### src/rtl/if_stage_if.sv
// rtl/if_stage_if.sv - fetch-stage bundle: decode handshake, redirect bus and instruction SRAM port
interface if_stage_if;
    logic        id_allow_in;
    logic [32:0] id_to_if_branch_bus;
    logic [64:0] if_to_id_instruction_bus;
    logic        instruction_sram_enabled;
    logic [3:0]  instruction_sram_write_enabled;
    logic [31:0] instruction_sram_address;
    logic [31:0] instruction_sram_write_data;
    logic [31:0] instruction_sram_read_data;

    modport master (
        input  id_allow_in,
        input  id_to_if_branch_bus,
        input  instruction_sram_read_data,
        output if_to_id_instruction_bus,
        output instruction_sram_enabled,
        output instruction_sram_write_enabled,
        output instruction_sram_address,
        output instruction_sram_write_data
    );

    modport slave (
        output id_allow_in,
        output id_to_if_branch_bus,
        output instruction_sram_read_data,
        input  if_to_id_instruction_bus,
        input  instruction_sram_enabled,
        input  instruction_sram_write_enabled,
        input  instruction_sram_address,
        input  instruction_sram_write_data
    );
endinterface

### src/rtl/if_stage.sv
// rtl/if_stage.sv - MIPS instruction-fetch stage with SRAM hold buffer and delay-slot redirect
module if_stage #(
    parameter logic [31:0] RESET_VECTOR = 32'hBFC00000
) (
    input logic        clock,
    input logic        reset,
    if_stage_if.master bus
);
    logic        if_valid_q, if_valid_d;
    logic [31:0] pc_q, pc_d;
    logic        fresh_q, fresh_d;
    logic        hold_valid_q, hold_valid_d;
    logic [31:0] hold_data_q, hold_data_d;
    logic        pend_q, pend_d;
    logic [31:0] pend_target_q, pend_target_d;

    logic        branch_taken;
    logic [31:0] branch_target;
    logic        pre_if_valid;
    logic        if_allow_in;
    logic        if_req;
    logic        transfer;
    logic        delay_slot_issued;
    logic [31:0] next_pc;
    logic [31:0] instruction;

    assign branch_taken      = bus.id_to_if_branch_bus[32];
    assign branch_target     = bus.id_to_if_branch_bus[31:0];
    assign pre_if_valid      = !reset;
    assign if_allow_in       = !if_valid_q || bus.id_allow_in;
    assign if_req            = pre_if_valid && if_allow_in;
    assign transfer          = if_valid_q && bus.id_allow_in;
    // The instruction leaving IF while the branch sits in ID is its delay slot.
    assign delay_slot_issued = transfer;

    always_comb begin
        next_pc = pc_q + 32'd4;
        if (pend_q) begin
            next_pc = pend_target_q;
        end else if (branch_taken && delay_slot_issued) begin
            next_pc = branch_target;
        end
    end

    always_comb begin
        if_valid_d    = if_valid_q;
        pc_d          = pc_q;
        fresh_d       = if_req;
        hold_valid_d  = hold_valid_q;
        hold_data_d   = hold_data_q;
        pend_d        = pend_q;
        pend_target_d = pend_target_q;

        if (if_req) begin
            if_valid_d = 1'b1;
            pc_d       = next_pc;
        end else if (if_allow_in) begin
            if_valid_d = 1'b0;
        end

        // SRAM data lives for one cycle only; park it if decode is not taking it.
        if (transfer) begin
            hold_valid_d = 1'b0;
        end else if (if_valid_q && fresh_q && !hold_valid_q) begin
            hold_valid_d = 1'b1;
            hold_data_d  = bus.instruction_sram_read_data;
        end

        // Branch seen with IF empty: this cycle's request is the delay slot, redirect the one after.
        if (pend_q) begin
            if (if_req) begin
                pend_d = 1'b0;
            end
        end else if (branch_taken && !if_valid_q) begin
            pend_d        = 1'b1;
            pend_target_d = branch_target;
        end
    end

    always_ff @(posedge clock) begin
        if (reset) begin
            if_valid_q    <= 1'b0;
            pc_q          <= RESET_VECTOR - 32'd4;
            fresh_q       <= 1'b0;
            hold_valid_q  <= 1'b0;
            hold_data_q   <= 32'd0;
            pend_q        <= 1'b0;
            pend_target_q <= 32'd0;
        end else begin
            if_valid_q    <= if_valid_d;
            pc_q          <= pc_d;
            fresh_q       <= fresh_d;
            hold_valid_q  <= hold_valid_d;
            hold_data_q   <= hold_data_d;
            pend_q        <= pend_d;
            pend_target_q <= pend_target_d;
        end
    end

    assign instruction = hold_valid_q ? hold_data_q : bus.instruction_sram_read_data;

    assign bus.if_to_id_instruction_bus       = {if_valid_q && !reset, pc_q, instruction};
    assign bus.instruction_sram_enabled       = if_req;
    assign bus.instruction_sram_address       = next_pc;
    assign bus.instruction_sram_write_enabled = 4'b0000;
    assign bus.instruction_sram_write_data    = 32'd0;
endmodule

### src/flat_wrapper.sv
// flat-port wrapper written by rule: the top's interface ports become plain ports
module if_stage_flat 
#(
    parameter logic [31:0] RESET_VECTOR = 32'hBFC00000
)
  (clock, reset, bus_id_allow_in, bus_id_to_if_branch_bus, bus_instruction_sram_read_data, bus_if_to_id_instruction_bus, bus_instruction_sram_enabled, bus_instruction_sram_write_enabled, bus_instruction_sram_address, bus_instruction_sram_write_data);
  if_stage_if bus_i ();
  input logic clock;
  input logic reset;
  input wire logic [$bits(bus_i.id_allow_in)-1:0] bus_id_allow_in;
  input wire logic [$bits(bus_i.id_to_if_branch_bus)-1:0] bus_id_to_if_branch_bus;
  input wire logic [$bits(bus_i.instruction_sram_read_data)-1:0] bus_instruction_sram_read_data;
  output wire logic [$bits(bus_i.if_to_id_instruction_bus)-1:0] bus_if_to_id_instruction_bus;
  output wire logic [$bits(bus_i.instruction_sram_enabled)-1:0] bus_instruction_sram_enabled;
  output wire logic [$bits(bus_i.instruction_sram_write_enabled)-1:0] bus_instruction_sram_write_enabled;
  output wire logic [$bits(bus_i.instruction_sram_address)-1:0] bus_instruction_sram_address;
  output wire logic [$bits(bus_i.instruction_sram_write_data)-1:0] bus_instruction_sram_write_data;
  assign bus_i.id_allow_in = bus_id_allow_in;
  assign bus_i.id_to_if_branch_bus = bus_id_to_if_branch_bus;
  assign bus_i.instruction_sram_read_data = bus_instruction_sram_read_data;
  assign bus_if_to_id_instruction_bus = bus_i.if_to_id_instruction_bus;
  assign bus_instruction_sram_enabled = bus_i.instruction_sram_enabled;
  assign bus_instruction_sram_write_enabled = bus_i.instruction_sram_write_enabled;
  assign bus_instruction_sram_address = bus_i.instruction_sram_address;
  assign bus_instruction_sram_write_data = bus_i.instruction_sram_write_data;
  if_stage #(.RESET_VECTOR(RESET_VECTOR)) u_core (.clock(clock), .reset(reset), .bus(bus_i));
endmodule
### config.mk
export PLATFORM = asap7
export DESIGN_NAME = if_stage_flat
export DESIGN_NICKNAME = d
export VERILOG_FILES = /design/src/rtl/if_stage_if.sv /design/src/rtl/if_stage.sv /design/src/flat_wrapper.sv
export SDC_FILE = /design/constraint.sdc
export NUM_CORES = 1
export LEC_CHECK = 0
export BUFFER_PORTS_ARGS = -buffer_cell BUFx2_ASAP7_75t_R
export CORE_MARGIN = 0.5
export CORE_UTILIZATION = 57
export CORNER = BC
export DETAILED_ROUTE_END_ITERATION = 10
export PLACE_DENSITY = 0.89
export SLEW_MARGIN = 20
export SYNTH_ARGS = -nofsm -noshare
export SYNTH_HDL_FRONTEND = slang
export SYNTH_SLANG_ARGS = --single-unit
### constraint.sdc
# times in ps, capacitances in fF
create_clock -name clock -period 760 [get_ports clock]
set_input_delay 114 -clock clock [delete_from_list [all_inputs] [get_ports clock]]
set_output_delay 114 -clock clock [all_outputs]
set_load 1 [all_outputs]
==> results.md, run 1 <==
* Status: finished, final reports clean
* Share of the cycle needed by the critical path after routing at 69.0%
* Number of primary I/O pins at 202
* Number of clock sinks seen by CTS at 100
* Die width at 13.2 um
* CTS resizes at 0
* Overall die area at ~180 sq um
* Slew at the pin closest to its max-slew limit at between 200 and 250 ps
* Flip-flop and latch count after synthesis at 100
* Detailed-route wire length at around 1800 um
* Post-CTS Hold Buffers at 0
* Hold Path Cell Cnt at 2
* Clk_skew at 3.76 ps
* Starting utilization of the core area at 57.9%
* Clock buffer count from CTS at 9
* Non-filler cells, final at 923
* RSZ-0062 raised after global routing: no
* Final Max Slew Viols at 0
* GRT Resource Usage Total at between 10% and 20%
* Startpoint type of the worst setup path: flip-flop
* Fraction of the yosys area taken by sequential cells at 34.1%
* Pin count of the biggest net entering global routing at 73
* Routability Congestion at approximately 0.56
* Total number of vias at 6721
* Area grow syn2layout at 13.2%
* Antenna Cells at 0
* Synth unique cells at 31
* Maximum buffer depth of the clock tree at 2
* Post-Syn Instances at 710
* Cells taking the most area after synthesis: DFFHQNx1_ASAP7_75t_R 34%, NAND2x1_ASAP7_75t_R 12%, OA211x2_ASAP7_75t_R 11%
* Most common flop cell mapped by yosys: DFFHQNx1_ASAP7_75t_R
* Hold WS at between 50 and 60 ps
* Clock latency at the later pin of the worst-skew pair at 50 ps
* Number of setup buffers added after CTS at 0
* Library cell with the largest summed area after synthesis: DFFHQNx1_ASAP7_75t_R
* Count of input and output buffers at ~170
* TritonCTS clock tree: done
* Worst reg-to-reg path cell count at 5
* Number of placed instances, taps included at between 900 and 1000
* Slack of the worst reg-to-reg path at between 200 and 300 ps
* Number of detailed-routing iterations run before antenna repair at 4
* Final worst path period need at 524 ps
* Post-CTS clock slew at the launch and capture registers of the worst setup and hold paths at 22 ps
* Max_slew headroom at 27.9%
* Max Fclk at 1.91 GHz
* Crit path capture type: output pin
* Final Hold Violating Endpoints at 0
* Remaining global-route overflow at 0
* Number of nets with antenna violations after routing at 0
* Number of global-route vias before repair at 6274
* Height of the die at 13.2 um
* Max Cap Viol at 0
* Core Area at 148 sq um
* Max VDD drop at around 1.5 mV
* Number of DRC violations after detailed routing at 0
* Crit Path Class: flip-flop to output pin
* Routed via count divided by cell count at 7.28
* Fraction of registers with async set/reset at 0%
* Half-perimeter wire length of the detailed placement result at between 1000 and 1500 um
* Violation count after the first detailed-route iteration at 143
* Number of core rows at 45
* Worst Hold Class: flip-flop to flip-flop
* Netlist area before placement at 85.4 sq um
* Maximum net fanout on the critical path at 33
* Average wire per standard cell at 1.94 um
* Worst endpoint required time at 646 ps
* Fraction of final layout cells sized beyond drive strength 1 at 43.6%
* First-pass GRT wire length at 2840 um
* Yosys top cell area share at 34.1%
* Syn avg cell area at 0.120 sq um
* Post-layout net count at between 800 and 900
* Clock Root Buffer: BUFx4_ASAP7_75t_R
* Most frequent cell after synthesis: NAND2x1_ASAP7_75t_R
* Setup TNS at 0 ps
* CP arrival at 410 ps
* Leakage power of the design at 60.2 nW
* Most common library cells after synthesis: 114 x NAND2x1_ASAP7_75t_R, 100 x DFFHQNx1_ASAP7_75t_R, 91 x BUFx2_ASAP7_75t_R, 78 x OA211x2_ASAP7_75t_R, 73 x AO21x1_ASAP7_75t_R
* Count of final setup violators at 0
* H-tree level count at 3
* Yosys warns at 1
* Total Power at 0.533 mW
* Ratio of total power to cell area at between 5000 and 6000 nW/um^2
## cell families after synthesis
family / count (synthesis) / synth area share, %
other: 1 / 0.0512
flip-flops: 100 / 34.1
AO/OA/AOI/OAI: 236 / 29.5
buffers and inverters: 148 / 11.0
AND/OR/NAND/NOR: 206 / 21.6
XOR/XNOR: 19 / 3.63
## final cells by class
cell class                      count  area, sq um
Tap cell                           90         2.62
Fill cell                         834         50.9
Multi-Input combinational cell    461         46.8
Tie cell                           36         1.57
Clock buffer                       14         1.85
Timing Repair Buffer              167         12.2
Inverter                           53         2.33
Sequential cell                   100         29.2
Clock inverter                      2        0.146
## registers in the layout (all words and copies together), names as in the netlist
| name | cells |
|---|---|
| u_core.if_valid_q | 1 |
| u_core.hold_valid_q | 1 |
| u_core.fresh_q | 1 |
| u_core.pend_target_q | 32 |
| u_core.pc_q | 32 |
| u_core.pend_q | 1 |
| u_core.hold_data_q | 32 |
## through the flow
stage | instance area (sq um) | worst slack (ps) | utilization [%]
global placement | 94.7 | 297 | 64.2
detailed placement | 94.7 | 294 | 64.2
global route | 96.7 | 215 | 65.5
CTS | 96.7 | 238 | 65.5
finish | 96.7 | 236 | 65.5
floorplan | 87.0 | 380 | -
## critical path: stages (launching register included)
cell and delay, ps:
DFFHQNx1_ASAP7_75t_R 110, INVx1_ASAP7_75t_R 122, BUFx3_ASAP7_75t_R 52, AO21x1_ASAP7_75t_R 21
AO21x1_ASAP7_75t_R 16, OA21x2_ASAP7_75t_R 14, BUFx2_ASAP7_75t_R 15
## final timing paths
path                                           endpoint                             startpoint
setup / recovery        bus_instruction_sram_address[6]               u_core.pend_q$_SDFF_PP0_
hold / removal             u_core.pc_q[14]$_SDFFE_PP1P_  u_core.pend_target_q[14]$_SDFFE_PP0P_
setup reg to reg  u_core.pend_target_q[25]$_SDFFE_PP0P_               u_core.pend_q$_SDFF_PP0_
hold reg to reg            u_core.pc_q[14]$_SDFFE_PP1P_  u_core.pend_target_q[14]$_SDFFE_PP0P_
## metal layers
layer  up-vias  wire length, um  track usage [%]
M4         115              221             5.28
M1        2594                -                -
M7           -                0                0
M3         506              835             23.3
M6           0                0                0
M5           0               83             4.59
M2        3506              649             27.0
## power by group
group,switching [mW],leakage [nW],internal (mW)
Sequential,0.0173,15.5,0.217
Combinational,0.0721,43.0,0.0955
Clock,0.0677,1.64,0.0626
Total,0.157,60.2,0.376
## layout by cell type, fill, tap and decap left out, types with 24 or more instances in the layout
| cell type | netlist | layout |
|---|---|---|
| INVx1_ASAP7_75t_R | 53 | 52 |
| OA21x2_ASAP7_75t_R | 49 | 49 |
| BUFx2_ASAP7_75t_R | 91 | 167 |
| NAND2x1_ASAP7_75t_R | 114 | 114 |
| OR3x1_ASAP7_75t_R | 25 | 24 |
| AO21x1_ASAP7_75t_R | 73 | 73 |
| OA211x2_ASAP7_75t_R | 78 | 78 |
| TIELOx1_ASAP7_75t_R | 1 | 36 |
| DFFHQNx1_ASAP7_75t_R | 100 | 100 |
Power figures use the tool's default switching activity.
==> run 2: changes to the inputs <==
--- a/config.mk
+++ b/config.mk
@@ -7,10 +7,10 @@
 export LEC_CHECK = 0
 export BUFFER_PORTS_ARGS = -buffer_cell BUFx2_ASAP7_75t_R
 export CORE_MARGIN = 0.5
-export CORE_UTILIZATION = 57
+export CORE_UTILIZATION = 53
 export CORNER = BC
 export DETAILED_ROUTE_END_ITERATION = 10
-export PLACE_DENSITY = 0.89
+export PLACE_DENSITY = 0.84
 export SLEW_MARGIN = 20
 export SYNTH_ARGS = -nofsm -noshare
 export SYNTH_HDL_FRONTEND = slang
==> constraint.sdc (replaced) <==
# times in ps, capacitances in fF
create_clock -name clock -period 485 [get_ports clock]
set_input_delay 72.75 -clock clock [delete_from_list [all_inputs] [get_ports clock]]
set_output_delay 72.75 -clock clock [all_outputs]
set_load 1 [all_outputs]
==> run 2 against run 1 <==
Utilization decreased by 3.7 points. Sequential cell count unchanged. Sequential power increased by 56%. Total power increased by 56%. Final area increased by 0.33%. Global-route usage decreased by 0.58 points.
==> results.md, run 2 (synthesis results as in run 1) <==
* M4 WL post-DR at 217 um (was 221 um)
* Number of DRC violations after detailed routing at 0 (unchanged)
* Post-CTS clock slew at the launch and capture registers of the worst setup and hold paths at 23 ps (was 22 ps)
* Fraction of final layout cells sized beyond drive strength 1 at 43.8% (was 43.6%)
* Half-perimeter wire length of the detailed placement result at 1240 um (was 1230 um)
* Fillers at 884 (was 834)
* Ratio of total power to cell area at 8550 nW/um^2 (was 5510 nW/um^2)
* Cell with the biggest individual delay on the critical path: DFFHQNx1_ASAP7_75t_R (was INVx1_ASAP7_75t_R)
* Max VDD drop at 2.14 mV (was 1.53 mV)
* Final Hold Violating Endpoints at 0 (unchanged)
* M3 routed wirelength at 832 um (was 835 um)
* Overall die area at 188 sq um (was 175 sq um)
* Final Max Slew Viols at 0 (unchanged)
* Number of setup buffers added after CTS at 0 (unchanged)
* Clock latency at the later pin of the worst-skew pair at 51 ps (was 50 ps)
* Count of final setup violators at 0 (unchanged)
* Core Area at 157 sq um (was 148 sq um)
* Leakage power of the design at 60.5 nW (was 60.2 nW)
* Number of global-route vias before repair at 6310 (was 6274)
* Number of clock sinks seen by CTS at 100 (unchanged)
* Crit path capture type: output pin (unchanged)
* Final worst path period need at 375 ps
* Antenna Cells at 0 (unchanged)
* Smallest setup slack after layout at 110 ps (was 236 ps)
* Total number of vias at 6766 (was 6721)
* Number of nets with antenna violations after routing at 0 (unchanged)
* Slew at the pin closest to its max-slew limit at 253 ps (was 231 ps)
* Post-CTS Hold Buffers at 0 (unchanged)
* Number of placed instances, taps included at 912 (was 907)
* Setup WS pre-CTS at 155 ps (was 294 ps)
* Detailed-route wire length at 1810 um (was 1790 um)
* Count of input and output buffers at 165 (unchanged)
* Setup TNS at 0 ps (unchanged)
* Number of detailed-routing iterations run before antenna repair at 4 (unchanged)
* Commonest non-fill, non-tap cell in the layout: BUFx2_ASAP7_75t_R (unchanged)
* Clock buffer count from CTS at 9 (unchanged)
* Worst Hold Class: input port to flip-flop (was flip-flop to flip-flop)
* TritonCTS clock tree: done (unchanged)
* Number of core rows at 46 (was 45)
* CTS resizes at 0 (unchanged)
* Max Fclk at between 2 and 3 GHz
* H-tree level count at 3 (unchanged)
* Hold WS at 40.4 ps (was 53.0 ps)
* Category of cells accounting for the largest share of critical-path delay: simple AND/OR/NAND/NOR gates (was buffers and inverters)
* Non-filler cells, final at 928 (was 923)
* Routability Congestion at 0.589 (was 0.556)
* Clock Root Buffer: BUFx4_ASAP7_75t_R (unchanged)
* Portion of total power attributed to combinational logic at 31.7% (was 31.5%)
* Remaining global-route overflow at 0 (unchanged)
* Slowest cell delay on critical path at 52 ps (was 122 ps)
* Status: finished, final reports clean (unchanged)
* Buffering stage count on the worst path with inverters included at 1 (was 3)
* Share of the cycle needed by the critical path after routing at 77.3%
* Internal at 0.572 mW (was 0.376 mW)
* M2 wire length at 673 um (was 649 um)
* Number of primary I/O pins at 202 (unchanged)
* Share of total power in the clock network at 24.2% (was 24.5%)
* Startpoint type of the worst setup path: flip-flop (unchanged)
* Most frequent cells in the layout: 166 x BUFx2_ASAP7_75t_R, 114 x NAND2x1_ASAP7_75t_R, 100 x DFFHQNx1_ASAP7_75t_R (was 167 x BUFx2_ASAP7_75t_R, 114 x NAND2x1_ASAP7_75t_R, 100 x DFFHQNx1_ASAP7_75t_R)
* Starting utilization of the core area at 54.4% (was 57.9%)
* Max_slew headroom at 21.0% (was 27.9%)
* Pin count of the biggest net entering global routing at 72 (was 73)
* Worst endpoint required time at 412 ps (was 646 ps)
* Switching power of the nets at 0.257 mW (was 0.157 mW)
* Switch share at 31.0% (was 29.5%)
* Die width at 13.7 um (was 13.2 um)
* Chain of cells forming the critical path: OR4x2 -> OR4x1 -> OR3x1 -> OR5x1 -> AND4x2 -> BUFx2 (was INVx1 -> BUFx3 -> AO21x1 -> AO21x1 -> OA21x2 -> BUFx2)
* Clk_skew at 3.75 ps (was 3.76 ps)
* Average wire per standard cell at 1.95 um (was 1.94 um)
* Post-layout net count at 899 (was 896)
* Routed via count divided by cell count at 7.29 (was 7.28)
* Leading registers by flop count: u_core.hold_data_q x32, u_core.pc_q x32, u_core.pend_target_q x32 (unchanged)
* Height of the die at 13.7 um (was 13.2 um)
* Crit Path Class: flip-flop to output pin (unchanged)
* RSZ-0062 raised after global routing: no (unchanged)
* CP arrival at 302 ps (was 410 ps)
* Area grow syn2layout at 13.6% (was 13.2%)
* Violation count after the first detailed-route iteration at 196 (was 143)
* Maximum buffer depth of the clock tree at 2 (unchanged)
* GRT Resource Usage Total at 11.7% (was 12.2%)
* Max Cap Viol at 0 (unchanged)
* Maximum net fanout on the critical path at 9 (was 33)
* Share of total power in sequential cells at 44.1% (about the same)
* First-pass GRT wire length at 2910 um (was 2840 um)
[run 2: worst paths after layout]
check / startpoint / end / slack (ps) / cells past startpoint
max: u_core.pc_q[3]$_SDFFE_PP1P_ / bus_instruction_sram_address[31] / 110 / 6
min: bus_instruction_sram_read_data[25] / u_core.hold_data_q[25]$_SDFFE_PP0P_ / 40 / 2
max reg2reg: u_core.hold_valid_q$_SDFFE_PP0P_ / u_core.hold_data_q[9]$_SDFFE_PP0P_ / 199 / 4
min reg2reg: u_core.pend_target_q[14]$_SDFFE_PP0P_ / u_core.pc_q[14]$_SDFFE_PP1P_ / 52 / 2
[run 2: final cells by class]
type	count	area, sq um	share of cell area (%)
flip-flops and latches	100	29.2	30.0
clock inverters	5	0.510	0.526
repair buffers	170	12.5	12.9
clock buffers	11	1.43	1.47
tie cells	36	1.57	1.62
multi-input cells	461	46.8	48.3
well taps	92	2.68	2.76
inverters	53	2.33	2.40
[run 2: stage by stage]
step / power (mW) / area, sq um / util (%)
2_1_floorplan: 0.575 / 87.0 / -
3_3_place_gp: 0.638 / 95.1 / 60.6
5_1_grt: 0.853 / 97.1 / 61.8
4_1_cts: 0.830 / 97.1 / 61.8
6_report: 0.830 / 97.1 / 61.8
3_5_place_dp: 0.639 / 95.1 / 60.6
[run 2: power by group through the flow]
stage	Combinational [mW]	Sequential, mW	Clock [mW]
global placement	0.260	0.378	0
CTS	0.262	0.366	0.202
detailed placement	0.261	0.378	0
finish	0.263	0.366	0.201
global route	0.274	0.368	0.211
floorplan	0.201	0.374	0
[run 2: layer usage]
layer | share of wire (%) | GRT usage [%] | up-vias
M7 | 0 | 0 | -
M6 | 0 | 0 | 0
M5 | 4.5 | 4.30 | 0
M4 | 12 | 4.02 | 127
M3 | 46 | 21.9 | 519
M2 | 37 | 27.0 | 3518
M1 | - | - | 2602
==> run 3: changes to the inputs <==
==> constraint.sdc (replaced) <==
# times in ps, capacitances in fF
create_clock -name clock -period 350 [get_ports clock]
set_input_delay 52.5 -clock clock [delete_from_list [all_inputs] [get_ports clock]]
set_output_delay 52.5 -clock clock [all_outputs]
set_load 1 [all_outputs]
==> run 3 against run 2 <==
Register-to-register slack got worse by 89 ps. Hold slack got worse by 21 ps. Die area did not move. Worst setup slack got worse by 100 ps. First-iteration DRC count shrank 23%. Critical path depth up 1. Critical path type unchanged.
==> results.md, run 3 (synthesis results as in run 1) <==
* Number of DRC violations after detailed routing at 0 (unchanged)
* Number of core rows at 46 (unchanged)
* Total number of vias at 6849 (was 6766)
* Max Cap Viol at 0 (unchanged)
* Number of primary I/O pins at 202 (unchanged)
* Total area of multi-input combinational cells at 46.9 sq um (was 46.8 sq um)
* Fraction of final layout cells sized beyond drive strength 1 at 45.3% (was 43.8%)
* Setup TNS at 0 ps (unchanged)
* Maximum buffer depth of the clock tree at 2 (unchanged)
* Clk_skew at 4.95 ps (was 3.75 ps)
* Max Fclk at a little under 3 GHz
* Height of the die at 13.7 um (unchanged)
* TritonCTS clock tree: done (unchanged)
* Count of input and output buffers at 165 (unchanged)
* Number of clock sinks seen by CTS at 100 (unchanged)
* Fillers at 892 (was 884)
* RSZ-0062 raised after global routing: no (unchanged)
* Cell mode on critical path: OR4x2_ASAP7_75t_R
* Core Area at 157 sq um (unchanged)
* Detailed-route wire length at 1830 um (was 1810 um)
* Ratio of total power to cell area at 11500 nW/um^2 (was 8550 nW/um^2)
* Status: finished, final reports clean (unchanged)
* Hold WS at 19.3 ps (was 40.4 ps)
* Antenna Cells at 0 (unchanged)
* Slew at the pin closest to its max-slew limit at 151 ps (was 253 ps)
* Average wire per standard cell at 1.95 um (about the same)
* Slowest cell delay on critical path at 48 ps (was 52 ps)
* Max VDD drop at 4.07 mV (was 2.14 mV)
* Maximum net fanout on the critical path at 9 (unchanged)
* Crit Path Class: flip-flop to output pin (unchanged)
* Overall die area at 188 sq um (unchanged)
* Worst endpoint required time at 298 ps (was 412 ps)
* Crit path capture type: output pin (unchanged)
* First-pass GRT wire length at 2910 um (about the same)
* H-tree level count at 3 (unchanged)
* Sequential cell area at 29.2 sq um (about the same)
* Non-filler cells, final at 942 (was 928)
* Final worst path period need at roughly 340 ps
* GRT Resource Usage Total at 11.7% (unchanged)
* Commonest non-fill, non-tap cell in the layout: BUFx2_ASAP7_75t_R (unchanged)
* CP arrival at 288 ps (was 302 ps)
* Half-perimeter wire length of the detailed placement result at 1310 um (was 1240 um)
* Startpoint type of the worst setup path: flip-flop (unchanged)
* Chain of cells forming the critical path: OR4x2 -> OR4x2 -> OR2x2 -> NOR2x1 -> XNOR2x2 -> OA21x2 -> BUFx2 (was OR4x2 -> OR4x1 -> OR3x1 -> OR5x1 -> AND4x2 -> BUFx2)
* Violation count after the first detailed-route iteration at 150 (was 196)
* Leading registers by flop count: u_core.hold_data_q x32, u_core.pc_q x32, u_core.pend_target_q x32 (unchanged)
* Pin count of the biggest net entering global routing at 65 (was 72)
* Final Max Slew Viols at 0 (unchanged)
* Worst Hold Class: input port to flip-flop (unchanged)
* Starting utilization of the core area at 54.4% (unchanged)
* Share of the cycle needed by the critical path after routing at a little under 100%
* Number of global-route vias before repair at 6389 (was 6310)
* Max_slew headroom at 52.9% (was 21.0%)
* Clock buffer count from CTS at 9 (unchanged)
* Number of placed instances, taps included at 921 (was 912)
* Cell with the biggest individual delay on the critical path: DFFHQNx1_ASAP7_75t_R (unchanged)
* Post-CTS clock slew at the launch and capture registers of the worst setup and hold paths at 26 ps (was 23 ps)
* Clock latency at the later pin of the worst-skew pair at 52 ps (was 51 ps)
* Leakage power of the design at 61.8 nW (was 60.5 nW)
* Remaining global-route overflow at 0 (unchanged)
* Number of detailed-routing iterations run before antenna repair at 3 (was 4)
* Post-layout net count at 913 (was 899)
* Routed via count divided by cell count at 7.27 (was 7.29)
* Most frequent cells in the layout: 165 x BUFx2_ASAP7_75t_R, 114 x NAND2x1_ASAP7_75t_R, 98 x DFFHQNx1_ASAP7_75t_R (was 166 x BUFx2_ASAP7_75t_R, 114 x NAND2x1_ASAP7_75t_R, 100 x DFFHQNx1_ASAP7_75t_R)
* Final Hold Violating Endpoints at 0 (unchanged)
* Number of nets with antenna violations after routing at 0 (unchanged)
* Area grow syn2layout at 15.7% (was 13.6%)
* Die width at 13.7 um (unchanged)
* Clock Root Buffer: BUFx4_ASAP7_75t_R (unchanged)
* Routability Congestion at 0.571 (was 0.589)
* Count of final setup violators at 0 (unchanged)
-- run 3: cell count changes in the layout (fill, tap and decap cells not counted), sizes merged --
cell     change
INV          -2
BUF         +13
CKINVDC      +3
-- run 3: path summary, 6_finish.rpt --
check,start,depth (start not counted),slack (ps),endpoint
worst max-delay path,u_core.pc_q[5]$_SDFFE_PP1P_,7,10,bus_instruction_sram_address[29]
worst min-delay path,bus_instruction_sram_read_data[22],2,19,u_core.hold_data_q[22]$_SDFFE_PP0P_
worst max register to register,u_core.if_valid_q$_SDFFE_PP0P_,5,110,u_core.pend_target_q[20]$_SDFFE_PP0P_
worst min register to register,u_core.pend_target_q[5]$_SDFFE_PP0P_,2,53,u_core.pc_q[5]$_SDFFE_PP1P_
-- run 3: critical path, delay by kind of cell, from the launching register on --
| kind | cells | cell delay, ps |
|---|---|---|
| AND/OR/NAND/NOR | 4 | 127 |
| XOR/XNOR | 1 | 27 |
| AO/OA/AOI/OAI | 1 | 16 |
| flip-flops | 1 | 48 |
| buffers and inverters | 1 | 14 |
-- run 3: what timing repair did --
action,4_1_cts,5_1_grt
endpoints found under the setup margin,0,7
hold buffers,0,0
gates resized for setup,0,5
setup buffers,0,5
-- run 3: power breakdown --
part	leakage (nW)	internal, mW	switching [mW]
clock network	1.31	0.0856	0.171
registers	15.6	0.472	0.0336
logic	44.9	0.207	0.163
-- run 3: routing by layer --
layer | track usage [%] | share of wire [%] | wire, um | up-vias
M5 | 4.30 | 4.6 | 84 | 0
M1 | - | - | - | 2629
M2 | 26.7 | 37 | 678 | 3576
M4 | 3.54 | 11 | 206 | 129
M7 | 0 | 0 | 0 | -
M6 | 0 | 0 | 0 | 0
M3 | 22.5 | 47 | 863 | 515
-- run 3: layout make-up --
type	instances	area share [%]
Inverter	53	2.36
Timing Repair Buffer	184	14.0
Clock inverter	6	1.31
Multi-Input combinational cell	461	47.4
Tie cell	36	1.59
Tap cell	92	2.71
Sequential cell	100	29.5
Clock buffer	10	1.05
-- run 3: metrics by stage --
stage | power (mW) | area, sq um | setup slack (ps) | utilization [%]
final | 1.13 | 98.9 | 9.66 | 63.0
after detailed placement | 0.885 | 96.0 | 52.3 | 61.2
after global routing | 1.16 | 98.9 | 0.502 | 63.0
after global placement | 0.883 | 96.0 | 57.4 | 61.2
after floorplan | 0.796 | 87.0 | 83.9 | -
after CTS | 1.13 | 98.4 | 0.138 | 62.7
